File: src/rtl/vga_timing_gen_pkg.sv
// Shared timing defaults, widths and axis phase encoding for the VGA timing generator.
package vga_timing_gen_pkg;

   localparam int unsigned DEF_H_ACTIVE      = 640;
   localparam int unsigned DEF_H_FP          = 16;
   localparam int unsigned DEF_H_SYNC        = 96;
   localparam int unsigned DEF_H_BP          = 48;
   localparam int unsigned DEF_V_ACTIVE      = 480;
   localparam int unsigned DEF_V_FP          = 10;
   localparam int unsigned DEF_V_SYNC        = 2;
   localparam int unsigned DEF_V_BP          = 33;
   localparam int unsigned DEF_DATA_WIDTH    = 12;
   localparam int unsigned DEF_COUNTER_WIDTH = 10;

   typedef enum logic [1:0] {
      PH_ACTIVE = 2'd0,
      PH_FRONT  = 2'd1,
      PH_SYNC   = 2'd2,
      PH_BACK   = 2'd3
   } phase_t;

endpackage

File: src/rtl/vga_axis_timer.sv
// One display axis: position counter, ACTIVE/FRONT/SYNC/BACK phase FSM and sync/active decode.
module vga_axis_timer
   import vga_timing_gen_pkg::*;
#(
   parameter int unsigned ACTIVE        = DEF_H_ACTIVE,
   parameter int unsigned FP            = DEF_H_FP,
   parameter int unsigned SYNC          = DEF_H_SYNC,
   parameter int unsigned BP            = DEF_H_BP,
   parameter int unsigned COUNTER_WIDTH = DEF_COUNTER_WIDTH
)(
   input  logic                     clk,
   input  logic                     rst,
   input  logic                     tick,
   output logic [COUNTER_WIDTH-1:0] count,
   output logic                     wrap,
   output logic                     active,
   output logic                     sync
);

   localparam int unsigned TOTAL = ACTIVE + FP + SYNC + BP;
   localparam logic [COUNTER_WIDTH-1:0] END_ACTIVE = COUNTER_WIDTH'(ACTIVE - 1);
   localparam logic [COUNTER_WIDTH-1:0] END_FRONT  = COUNTER_WIDTH'(ACTIVE + FP - 1);
   localparam logic [COUNTER_WIDTH-1:0] END_SYNC   = COUNTER_WIDTH'(ACTIVE + FP + SYNC - 1);
   localparam logic [COUNTER_WIDTH-1:0] END_TOTAL  = COUNTER_WIDTH'(TOTAL - 1);

   phase_t                     phase, phase_nxt;
   logic [COUNTER_WIDTH-1:0]   count_nxt;

   always_ff @(posedge clk) begin
      if (rst) begin
         count <= '0;
         phase <= PH_ACTIVE;
      end else begin
         count <= count_nxt;
         phase <= phase_nxt;
      end
   end

   // Phase tracks the counter: each transition fires on the last count of the current phase.
   always_comb begin
      count_nxt = count;
      phase_nxt = phase;
      wrap      = tick && (count == END_TOTAL);
      if (tick) begin
         count_nxt = (count == END_TOTAL) ? '0 : count + COUNTER_WIDTH'(1);
         case (phase)
            PH_ACTIVE: if (count == END_ACTIVE) phase_nxt = PH_FRONT;
            PH_FRONT:  if (count == END_FRONT)  phase_nxt = PH_SYNC;
            PH_SYNC:   if (count == END_SYNC)   phase_nxt = PH_BACK;
            PH_BACK:   if (count == END_TOTAL)  phase_nxt = PH_ACTIVE;
            default:   phase_nxt = PH_ACTIVE;
         endcase
      end
   end

   assign active = (phase == PH_ACTIVE);
   assign sync   = (phase == PH_SYNC);

endmodule

File: src/rtl/vga_timing_gen.sv
// VGA timing generator: two axis timers plus registered sync/enable/colour outputs.
// Optional colour-bar test pattern with input Test_Mode when VGA_TEST_PATTERN_EN is defined.
module vga_timing_gen
   import vga_timing_gen_pkg::*;
#(
   parameter int unsigned H_ACTIVE      = DEF_H_ACTIVE,
   parameter int unsigned H_FP          = DEF_H_FP,
   parameter int unsigned H_SYNC        = DEF_H_SYNC,
   parameter int unsigned H_BP          = DEF_H_BP,
   parameter int unsigned V_ACTIVE      = DEF_V_ACTIVE,
   parameter int unsigned V_FP          = DEF_V_FP,
   parameter int unsigned V_SYNC        = DEF_V_SYNC,
   parameter int unsigned V_BP          = DEF_V_BP,
   parameter int unsigned DATA_WIDTH    = DEF_DATA_WIDTH,
   parameter int unsigned COUNTER_WIDTH = DEF_COUNTER_WIDTH
)(
   input  logic                     clk,
   input  logic                     rst,
   input  logic                     Pix_En,
   input  logic [DATA_WIDTH-1:0]    Data_VGA,
`ifdef VGA_TEST_PATTERN_EN
   input  logic                     Test_Mode,
`endif
   output logic [COUNTER_WIDTH-1:0] Pixel_X,
   output logic [COUNTER_WIDTH-1:0] Pixel_Y,
   output logic                     HSync,
   output logic                     VSync,
   output logic                     Display_Enable,
   output logic [DATA_WIDTH-1:0]    RGB,
   output logic                     Frame_Start
);

   logic [COUNTER_WIDTH-1:0] h_count, v_count;
   logic                     h_wrap, v_wrap, h_active, v_active, h_sync, v_sync;
   logic                     visible;
   logic [DATA_WIDTH-1:0]    pix_src;

   vga_axis_timer #(
      .ACTIVE        (H_ACTIVE),
      .FP            (H_FP),
      .SYNC          (H_SYNC),
      .BP            (H_BP),
      .COUNTER_WIDTH (COUNTER_WIDTH)
   ) u_h_timer (
      .clk    (clk),
      .rst    (rst),
      .tick   (Pix_En),
      .count  (h_count),
      .wrap   (h_wrap),
      .active (h_active),
      .sync   (h_sync)
   );

   // The vertical axis advances only on the pixel tick that ends a line.
   vga_axis_timer #(
      .ACTIVE        (V_ACTIVE),
      .FP            (V_FP),
      .SYNC          (V_SYNC),
      .BP            (V_BP),
      .COUNTER_WIDTH (COUNTER_WIDTH)
   ) u_v_timer (
      .clk    (clk),
      .rst    (rst),
      .tick   (h_wrap),
      .count  (v_count),
      .wrap   (v_wrap),
      .active (v_active),
      .sync   (v_sync)
   );

   assign Pixel_X = h_count;
   assign Pixel_Y = v_count;
   assign visible = h_active && v_active;

`ifdef VGA_TEST_PATTERN_EN
   localparam int unsigned BAR_W = H_ACTIVE / 8;
   localparam int unsigned CH_W  = DATA_WIDTH / 3;

   logic [2:0] bar_sel;

   always_comb begin
      bar_sel = 3'(h_count / COUNTER_WIDTH'(BAR_W));
      pix_src = Data_VGA;
      if (Test_Mode)
         pix_src = DATA_WIDTH'({{CH_W{bar_sel[2]}}, {CH_W{bar_sel[1]}}, {CH_W{bar_sel[0]}}});
   end
`else
   assign pix_src = Data_VGA;
`endif

   // Frame_Start is the only output not gated by Pix_En so the pulse is one clk wide.
   always_ff @(posedge clk) begin
      if (rst) begin
         HSync          <= 1'b1;
         VSync          <= 1'b1;
         Display_Enable <= 1'b0;
         RGB            <= '0;
         Frame_Start    <= 1'b0;
      end else begin
         Frame_Start <= v_wrap;
         if (Pix_En) begin
            HSync          <= ~h_sync;
            VSync          <= ~v_sync;
            Display_Enable <= visible;
            RGB            <= visible ? pix_src : '0;
         end
      end
   end

endmodule
File: config.mk
export PLATFORM = asap7
export DESIGN_NAME = vga_timing_gen
export DESIGN_NICKNAME = d
export VERILOG_FILES = /design/src/rtl/vga_timing_gen_pkg.sv /design/src/rtl/vga_axis_timer.sv /design/src/rtl/vga_timing_gen.sv
export SDC_FILE = /design/constraint.sdc
export NUM_CORES = 1
export LEC_CHECK = 0
export BUFFER_PORTS_ARGS = -buffer_cell BUFx2_ASAP7_75t_R
export CORE_MARGIN = 1
export CORE_UTILIZATION = 32
export CORNER = WC
export CTS_BUF_LIST = BUFx8_ASAP7_75t_R
export CTS_CLUSTER_SIZE = 16
export DETAILED_ROUTE_END_ITERATION = 7
export PLACE_DENSITY = 0.62
export SYNTH_ARGS = -nofsm -noshare
export SYNTH_HDL_FRONTEND = slang
export SYNTH_SLANG_ARGS = --single-unit
File: constraint.sdc
# times in ps, capacitances in fF
create_clock -name clk -period 440 [get_ports clk]
set_input_delay 88 -clock clk [delete_from_list [all_inputs] [get_ports clk]]
set_output_delay 88 -clock clk [all_outputs]
set_load 10 [all_outputs]
Word-level counts from Yosys, hierarchy flattened
Cells that the tools add are included.

Register bits after elaboration: 40. Bits of input ports: 15. Output and inout port bits: 36. Word-level logic and storage cells: 55.

Add/subtract/negate cells: 2. Equality and inequality tests: 22. Muxes and demuxes: 13. Bitwise logic cells: 2. Reduce and logical (&&, ||, !) cells: 7.

Operators with widths (count): == test 10 bit, second input constant (5); == test 10 x 9 -> 1 bit, second input constant (3); adder 10 x 1 -> 10 bit, second input constant (2); two-way mux 10 bit (2); two-way mux 2 bit (8); inequality test 2 x 1 -> 1 bit, second input constant (8); one-hot mux 2 bit (4 select lines) (2); two-way mux 12 bit (1); AND reduction 5 bit (2); == test 2 bit, second input constant (4); == test 2 x 1 -> 1 bit, second input constant (2); logical NOT 2 bit (2); logical AND 1 bit (3); NOT 1 bit (2).

Depth between registers and ports, before layout
Gate-level depths: netlist of the first run.

Word-level depth: 3. Gate-level depth with buffers: 7.

By module
A second synthesis of the first run with hierarchy kept.

Cells, all modules: 239. Area, all modules: 29.393 sq um.

By module, submodules not included: vga_timing_gen (instances 1, cells an instance 86, area an instance 10.337 sq um, seq. area each 4.666 sq um); vga_axis_timer (u_v_timer) (instances 1, cells an instance 78, area an instance 9.871 sq um, seq. area each 3.499 sq um); vga_axis_timer (u_h_timer) (instances 1, cells an instance 75, area an instance 9.185 sq um, seq. area each 3.499 sq um).

Least setup slack after synthesis of the first run
OpenSTA, ideal clock, no wires.

Path type: register -> register. Start point: register u_h_timer.count[7]. End point: register u_v_timer.count[7]. Setup time: 27.3 ps. Data arrival time: 478.4 ps. Required time: 412.7 ps. Setup slack: -65.7 ps. Stages on the path, launching flop included: 8. Path buffers: 1. Period minus slack after synthesis: 505.7 ps. Cell sequence: DFFHQNx1 -> INVx1 -> OR4x1 -> OR4x1 -> OR4x1 -> NAND2x1 -> OA211x2 -> BUFx3.

Cells in the longest elaborated chain, start to end: 2.

RTL lines: start, declared (RTL line vga_axis_timer.sv:14) `output logic [COUNTER_WIDTH-1:0] count,`; start signal, assigned (RTL line vga_axis_timer.sv:34) `count <= count_nxt;`; == test 10 bit (RTL line vga_axis_timer.sv:43) `wrap = tick && (count == END_TOTAL);`; logical AND 1 bit (RTL line vga_axis_timer.sv:43); end signal, assigned (RTL line vga_axis_timer.sv:34); end, declared (RTL line vga_axis_timer.sv:14).

No other way between the ends. A chain may end at the register's enable or synchronous reset.

Worst setup path in the final report of the first run
Start point: register u_h_timer.count[0]. End point: register u_v_timer.count[9].

Same word-level chain as after synthesis.

==> reports/results.ini, run 1 <==
[floorplanning]
start_util=0.332
core-area_um2=86.3
ios=51
fp-row-count=34
die_h_um=11.5
die_x_um=11.5
die-area_um2=131

[global_route]
grt-ovfl-total=0
grt_usage=0.0540
first_global_vias=2117
use_m4=0.0198
grtUsagem3=0.103
m2_usage=0.123
grt_start_max_net_pins=20
grt_busiest_layer=M2
grt_pass1_wl_um=936

[sta]
hold_violations=0
slew_viol_final=0
max_freq_mhz=2250
slew_headroom=0.533
rsz0062_at_grt=true
tightest_slew_ps=150
setup_viol=2
timing.final.crit_period_ps=444
worst_hold_slack_ps=50.9
fin_ws_ps=-3.96
finClkSkew_ps=3.29
min_period_over_period=1.01

[setup_path]
timing.critical_path.buf_inv=0
end_kind=flop
startpoint_type=flop
cp_max_fo=5
path_class=reg2reg
critPathTopFamily=simple AND/OR/NAND/NOR gates
path_common_cell=OR4x1
worstPathArrival_ps=492
crit_path_top_delay_cell=OR5x1
cp_slowest_stage_delay_ps=88
crit_chain=OR4x1 -> OR3x1 -> OR5x1 -> OR4x1 -> XNOR2x1 -> NOR2x1
required_ps=488

[synthesis]
ys_seq_area_frac=0.407
synth_top_area_cell=DFFHQNx1
ys_warn_count=1
synth.cell_area_um2=28.7
ys_seq_elements=40
postSynthNetCount=247
yosys-top-cells-area=DFFHQNx1, INVx1, AND2x2
ys_types=25
syn_area_per_cell_um2=0.124
syn-instance-count=232
synth_top_area_share=0.407
synthArstFlopShare=0
synth_top_flop_cell=DFFHQNx1

[routing]
viasPerCell=5.92
drc=0
drt_pass1_iterations=2
post_drt_wl_per_cell_um=1.52
postRouteAntennaNets=0
wirelength_um=565
drtIter0Drc=21
num_vias=2204

[clocking]
clock_sinks=40
cts-resized-gates=0
clkTransAtPathRegs_ps=24
clk_latency_ps=68
h-tree-depth=2
ctsHoldBuffers=0
cts_tree=done
root_buffer=BUFx8
clk_path_buf_depth=2
cts-buffers-inserted=5

[power]
seqPwrFrac=0.517
switching_power_mw=0.0428
power_density_nw_per_um2=4650
switching_share=0.252
intPower_mw=0.127
ir_drop_mv=1.31
leakagePower_nw=481
power_frac_comb=0.129
pwr-share-clk=0.354

[final_layout]
fin_nets=318
drive_above_1_share=0.395
final_cell_mix=BUFx2, INVx1, DFFHQNx1
insertedDiodeCount=0
syn_to_final_growth_pct=27.4
layout.cells.non_filler=372
final_common_cell=BUFx2
fillers=464
post-route-util=0.424

[status]
violations=negative setup slack
outcome=finished with violations

[placed_design]
dp_hpwl_um=432
dp.cells=361
gp_congestion=0.501
io_buffers=50

[worst_hold_path]
worstHoldPathType=in2reg

[flow_run]
drv_cap=0

-- kinds of logic after synthesis --
| group | Yosys count | share of synthesized area |
|---|---|---|
| AO/OA/AOI/OAI | 40 | 0.164 |
| XOR/XNOR | 8 | 0.0463 |
| AND/OR/NAND/NOR | 88 | 0.284 |
| buffers and inverters | 56 | 0.0991 |
| flip-flops | 40 | 0.407 |
-- per-stage QoR --
stage / total power [mW] / setup TNS, ps / area (µm²) / setup WS (ps)
3_5_place_dp: 0.113 / -7.81 / 35.3 / -4.89
6_report: 0.170 / -7.10 / 36.5 / -3.96
4_1_cts: 0.171 / -1.42 / 36.5 / -1.37
2_1_floorplan: 0.107 / -101 / 28.8 / -39.6
5_1_grt: 0.175 / -25.2 / 36.5 / -16.0
3_3_place_gp: 0.113 / -4.63 / 35.3 / -2.61
-- registers in the layout, indices dropped and copies added (netlist names) --
signal / count
RGB: 12
u_h_timer.count: 10
u_v_timer.phase: 2
u_h_timer.phase: 2
VSync: 1
u_v_timer.count: 10
Display_Enable: 1
Frame_Start: 1
HSync: 1
-- power groups by stage --
stage / combinational [mW] / sequential [mW] / clock, mW
detailed placement: 0.0220 / 0.0907 / 0
CTS: 0.0222 / 0.0878 / 0.0612
global placement: 0.0219 / 0.0906 / 0
finish: 0.0220 / 0.0878 / 0.0602
floorplan: 0.0159 / 0.0909 / 0
global route: 0.0229 / 0.0878 / 0.0639
-- synthesized netlist by cell type (5+ instances only) --
cell,number
AND2x2,18
AND3x1,10
AO21x1,7
AO22x1,12
BUFx2,12
DFFHQNx1,40
INVx1,43
NAND2x1,11
NOR2x1,5
OAI21x1,8
OR2x2,5
OR3x1,18
OR4x1,13
XNOR2x2,5
-- worst register-to-register path: cells and delay by family (launching register included) --
kind,cells,stage delay (ps)
AND/OR/NAND/NOR,5,305
flip-flops,1,81
XOR/XNOR,1,38
-- repair_timing --
action | 4_1_cts | 5_1_grt
gates cloned | 0 | 0
setup buffers | 2 | 1
setup endpoints to repair | 2 | 5
pin swaps | 1 | 5
-- final cells by class --
cell class,instances,area (µm²),share of cell area
inverters,43,1.90,0.0519
flip-flops and latches,40,11.7,0.319
multi-input cells,136,14.3,0.390
clock inverters,3,0.175,0.00479
repair buffers,77,5.69,0.156
well taps,68,1.98,0.0543
clock buffers,5,0.875,0.0239
-- final timing paths --
kind,start,end,slack [ps],depth (start not counted)
max,u_h_timer.count[0],u_v_timer.count[9],-4,6
min,rst,u_v_timer.count[1],51,2
max reg2reg,u_h_timer.count[0],u_v_timer.count[9],-4,6
min reg2reg,VSync,VSync,102,2
-- metal layers --
metal  wire length [µm]  part of all wire
M2                  241              0.43
M7                    0                 0
M4                   47             0.083
M6                    0                 0
M5                   20             0.035
M3                  255              0.45
(Power assumes the default switching activity.)
==> run 2, diff against run 1 <==
--- a/config.mk
+++ b/config.mk
@@ -7,12 +7,14 @@
 export LEC_CHECK = 0
 export BUFFER_PORTS_ARGS = -buffer_cell BUFx2_ASAP7_75t_R
 export CORE_MARGIN = 1
-export CORE_UTILIZATION = 32
+export CORE_UTILIZATION = 41
 export CORNER = WC
 export CTS_BUF_LIST = BUFx8_ASAP7_75t_R
 export CTS_CLUSTER_SIZE = 16
 export DETAILED_ROUTE_END_ITERATION = 7
-export PLACE_DENSITY = 0.62
+export PLACE_DENSITY = 0.74
 export SYNTH_ARGS = -nofsm -noshare
 export SYNTH_HDL_FRONTEND = slang
+export SYNTH_HIERARCHICAL = 1
+export SYNTH_MINIMUM_KEEP_SIZE = 0
 export SYNTH_SLANG_ARGS = --single-unit
==> run 2 against run 1 <==
Compared with the run above:
- the run still ends with negative setup slack unresolved
- global-route usage up 0.59 points
- combinational power hardly changed
- critical path depth increased by 2
- critical path type unchanged
- design area rose by 1.1%
- register-to-register slack worse by 25 ps
- clock skew decreased by 0.18 ps
- die area is 17% lower
- sequential share of layout area decreased by 0.35 points
- final cell count is 0.54% higher
- clock power rose by 3.8%
- fmax is 5.3% lower
- worst hold slack improved by 8.0 ps
- largest power group unchanged
==> reports/results.ini, run 2 <==
[status]
outcome=finished with violations
violations=negative setup slack

[setup_path]
crit_chain=OR4x1 -> OR3x2 -> NOR2x2 -> INVx2 -> OR5x2 -> OR4x1 -> XNOR2x1 -> NOR2x2
required_ps=489
cp_max_fo=4
path_class=reg2reg
critPathTopFamily=simple AND/OR/NAND/NOR gates
reg2reg_depth=8
crit_path_top_delay_cell=OR5x2
startpoint_type=flop
worstPathArrival_ps=518
crit_cells=8
cp_slowest_stage_delay_ps=82
end_kind=flop
timing.critical_path.buf_inv=1

[worst_hold_path]
hold-path-cell-count=2
worstHoldPathType=in2reg

[synthesis]
syn_area_per_cell_um2=0.123
ys_seq_elements=40
syn-instance-count=239
synth_top_flop_cell=DFFHQNx1
postSynthNetCount=254
ys_warn_count=34
synth_top_area_share=0.397
ys_types=33
synth.most_common_cell=INVx1
synth.cell_area_um2=29.4
synthArstFlopShare=0
ys_seq_area_frac=0.397
synth_top_area_cell=DFFHQNx1
yosys-top-cells-area=DFFHQNx1, AND3x1, INVx1
synth_common_cells=INVx1, DFFHQNx1, AND3x1

[power]
power_density_nw_per_um2=4680
p_total_mw=0.173
ir_drop_mv=1.96
leakagePower_nw=525

[final_layout]
insertedDiodeCount=0
multi_input_area_um2=15.0
fin_nets=326
drive_above_1_share=0.449
reg_top3=RGB: 12 flops, u_h_timer/count: 10 flops, u_v_timer/count: 10 flops
syn_to_final_growth_pct=25.7
final_common_cell=BUFx2
top_register=RGB
largest_register_ffs=12
final_cell_mix=BUFx2, INVx1, DFFHQNx1
seq_area_um2=11.7
fillers=391

[routing]
drc=0
post_drt_wl_per_cell_um=1.41
drt_pass1_iterations=3
viasPerCell=5.85
postRouteAntennaNets=0
num_vias=2189
drt-m2-wl_um=222
wirelength_um=527
wl_m3_um=234
drtIter0Drc=25
wl_m4_um=45

[floorplanning]
core-area_um2=70.5
ios=51
start_util=0.417
die_h_um=10.5
die-area_um2=110
die_x_um=10.5
fp-row-count=31

[global_route]
grt_start_max_net_pins=32
first_global_vias=2041
grt_usage=0.0598
grt-ovfl-total=0
grt_pass1_wl_um=865

[clocking]
cts_tree=done
cts-buffers-inserted=5
clock_sinks=40
h-tree-depth=2
root_buffer=BUFx8
clkTransAtPathRegs_ps=24
clk_latency_ps=68
clk_path_buf_depth=2
ctsHoldBuffers=0

[flow_run]
drv_cap=0

[placed_design]
io_buffers=50
gp_congestion=0.496
dp_hpwl_um=406

[sta]
min_period_over_period=1.07
rsz0062_at_grt=true
tightest_slew_ps=205
max_freq_mhz=2130
hold_violations=0
slew_headroom=0.361
worst_hold_slack_ps=59.0
finClkSkew_ps=3.12
timing.final.crit_period_ps=469
setup_viol=8
slew_viol_final=0
fin_ws_ps=-29.0

## run 2: logic make-up after synthesis
group	count (synthesis)	synth area share
xor gates and xnor gates	10	0.0565
and+or+nand+nor	97	0.313
buffers and inverters	54	0.0962
AOI/OAI and AO/OA	38	0.138
DFF	40	0.397
## run 2: power breakdown
part,leakage [nW],total [mW],switching [mW],internal [mW]
sequential,106,0.0883,0.00116,0.0870
clock,19.7,0.0625,0.0300,0.0325
combinational,400,0.0221,0.0139,0.00785
total,525,0.173,0.0451,0.127
## run 2: final cells by class
class / count / share of cell area
Timing Repair Buffer: 73 / 0.144
Clock buffer: 5 / 0.0237
Clock inverter: 3 / 0.00592
Multi-Input combinational cell: 145 / 0.405
Sequential cell: 40 / 0.316
Inverter: 46 / 0.0564
Tap cell: 62 / 0.0489
## run 2: final timing paths
path,slack (ps),to,from
max,-29,u_v_timer/count[9],u_h_timer/count[0]
min,59,u_h_timer/phase[1],rst
max reg2reg,-29,u_v_timer/count[9],u_h_timer/count[0]
min reg2reg,97,VSync,VSync
## run 2: what timing repair did
action                     CTS  global route
setup endpoints to repair    8             8
hold endpoints to repair     0             0
gates resized for setup      1             0
setup buffers                1             1
pin swaps                    5             3
## run 2: per-stage QoR
step | cells | utilization | area, µm² | setup WS (ps) | setup TNS [ps]
finish | 374 | 0.524 | 36.9 | -29.0 | -156
global route | 374 | 0.524 | 36.9 | -41.3 | -247
CTS | 373 | 0.523 | 36.9 | -30.5 | -148
detailed placement | 364 | 0.506 | 35.7 | -34.9 | -176
global placement | 364 | 0.506 | 35.7 | -30.7 | -142
floorplan | 239 | - | 29.5 | -99.2 | -431
## run 2: worst reg2reg max path, stage delays in order (launching register included)
cell and delay, ps:
DFFHQNx1 82, OR4x1 68, OR3x2 61, NOR2x2 20, INVx2 14, OR5x2 82, OR4x1 67, XNOR2x1 41
NOR2x2 16
## run 2: metal layers
metal | global-route usage | part of all wire | vias up
M7 | 0 | 0 | -
M6 | 0 | 0 | 0
M5 | 0.0291 | 0.049 | 0
M4 | 0.0228 | 0.085 | 25
M3 | 0.109 | 0.44 | 102
M2 | 0.134 | 0.42 | 1151
M1 | - | - | 911
==> run 3, diff against run 2 <==
--- a/config.mk
+++ b/config.mk
@@ -18,3 +18,4 @@
 export SYNTH_HIERARCHICAL = 1
 export SYNTH_MINIMUM_KEEP_SIZE = 0
 export SYNTH_SLANG_ARGS = --single-unit
+export TNS_END_PERCENT = 5
==> run 3 against run 2 <==
Compared with the run above:
- first-iteration DRC count increased to 3.1 times the previous value
- clock skew increased by 0.48 ps
- setup slack got worse by 1.8 ps
- sequential power about the same
- worst hold slack got worse by 1.6 ps
- final cell count decreased by 0.27%
- clock power increased by 3.7%
- combinational power about the same
- the run still ends with negative setup slack unresolved
- core utilization decreased by 0.12 points
- wire length decreased by 1.7%
==> reports/results.ini, run 3 (same netlist as run 2, synthesis figures left out) <==
[placed_design]
io_buffers=50
dp.cells=364
dp_hpwl_um=402
gp_congestion=0.493
place_ws_ps=-33.8

[final_layout]
reg_top3=RGB: 12 flops, u_h_timer/count: 10 flops, u_v_timer/count: 10 flops
final_cell_mix=BUFx2, INVx1, DFFHQNx1
final_common_cell=BUFx2
top_register=RGB
insertedDiodeCount=0
syn_to_final_growth_pct=25.4
layout.cells.non_filler=373
fillers=384
largest_register_ffs=12
drive_above_1_share=0.447
fin_nets=325

[sta]
finClkSkew_ps=3.60
finalSetupTns_ps=-102
rsz0062_at_grt=true
min_period_over_period=1.07
slew_headroom=0.361
max_freq_mhz=2120
fin_ws_ps=-30.7
timing.final.crit_period_ps=471
hold_violations=0
tightest_slew_ps=205
setup_viol=7
slew_viol_final=0

[global_route]
grt_pass1_wl_um=868
grt_usage=0.0594
first_global_vias=1983
grt-ovfl-total=0
grt_start_max_net_pins=32

[clocking]
clk_latency_ps=68
root_buffer=BUFx8
cts-resized-gates=0
clock_sinks=40
clk_path_buf_depth=2
ctsHoldBuffers=0
cts-buffers-inserted=5
cts_tree=done
h-tree-depth=2
clkTransAtPathRegs_ps=24

[setup_path]
cp_max_fo=4
worstPathArrival_ps=520
end_kind=flop
path_class=reg2reg
rrSetupSlack_ps=-31
startpoint_type=flop
required_ps=489

[routing]
post_drt_wl_per_cell_um=1.39
viasPerCell=5.64
postRouteAntennaNets=0
num_vias=2104
drtIter0Drc=78
wirelength_um=518
drt_pass1_iterations=2
drc=0

[power]
p_total_mw=0.175
power_density_nw_per_um2=4750
ir_drop_mv=1.93
leakagePower_nw=523

[floorplanning]
ios=51
die_h_um=10.5
core-area_um2=70.5
fp-row-count=31
start_util=0.417
die-area_um2=110
die_x_um=10.5

[status]
violations=negative setup slack
outcome=finished with violations

[worst_hold_path]
worstHoldPathType=in2reg

[flow_run]
drv_cap=0

==> run 3: final cells by class <==
class                   count  area [µm²]  area share
clock inverters             3       0.277     0.00752
repair buffers             72        5.25       0.142
flip-flops and latches     40        11.7       0.316
inverters                  46        2.08      0.0566
clock buffers               5       0.875      0.0237
well taps                  62        1.81      0.0491
multi-input cells         145        14.9       0.404
==> run 3: per-stage QoR <==
stage	hold slack, ps	cell area [µm²]	utilization
floorplan	79.3	29.4	-
global placement	96.0	35.6	0.505
detailed placement	98.5	35.6	0.505
CTS	58.3	36.8	0.522
global route	59.9	36.9	0.523
finish	57.4	36.9	0.523
==> run 3: power by group <==
part	total, mW	switching, mW	internal [mW]	leakage [nW]
combinational	0.0221	0.0139	0.00786	396
clock	0.0648	0.0315	0.0333	21.1
sequential	0.0883	0.00119	0.0870	106
total	0.175	0.0466	0.128	523
==> run 3: timing repair <==
item | CTS | global route
setup buffers | 0 | 1
setup endpoints to repair | 7 | 7
pin swaps | 3 | 3
==> run 3: path summary, 6_finish.rpt <==
path                            from                 end  cells after the start
setup reg to reg  u_h_timer/count[3]  u_v_timer/count[9]                      8
hold reg to reg                VSync               VSync                      2
hold / removal                   rst  u_h_timer/phase[1]                      2
setup / recovery  u_h_timer/count[3]  u_v_timer/count[9]                      8
==> run 3: metal layers <==
| metal | track usage | vias to the layer above | wire, µm |
|---|---|---|---|
| M6 | 0 | 0 | 0 |
| M5 | 0.0237 | 0 | 19 |
| M3 | 0.102 | 97 | 220 |
| M7 | 0 | - | 0 |
| M2 | 0.143 | 1078 | 230 |
| M4 | 0.0242 | 22 | 48 |
| M1 | - | 907 | - |
==> run 3: worst max-delay path, stage by stage, from the launching register on <==
cell	delay, ps
DFFHQNx1	80
OR4x1	66
OR3x2	61
NOR2x2	20
INVx2	13
OR5x2	84
OR4x1	69
XNOR2x1	41
NOR2x2	16
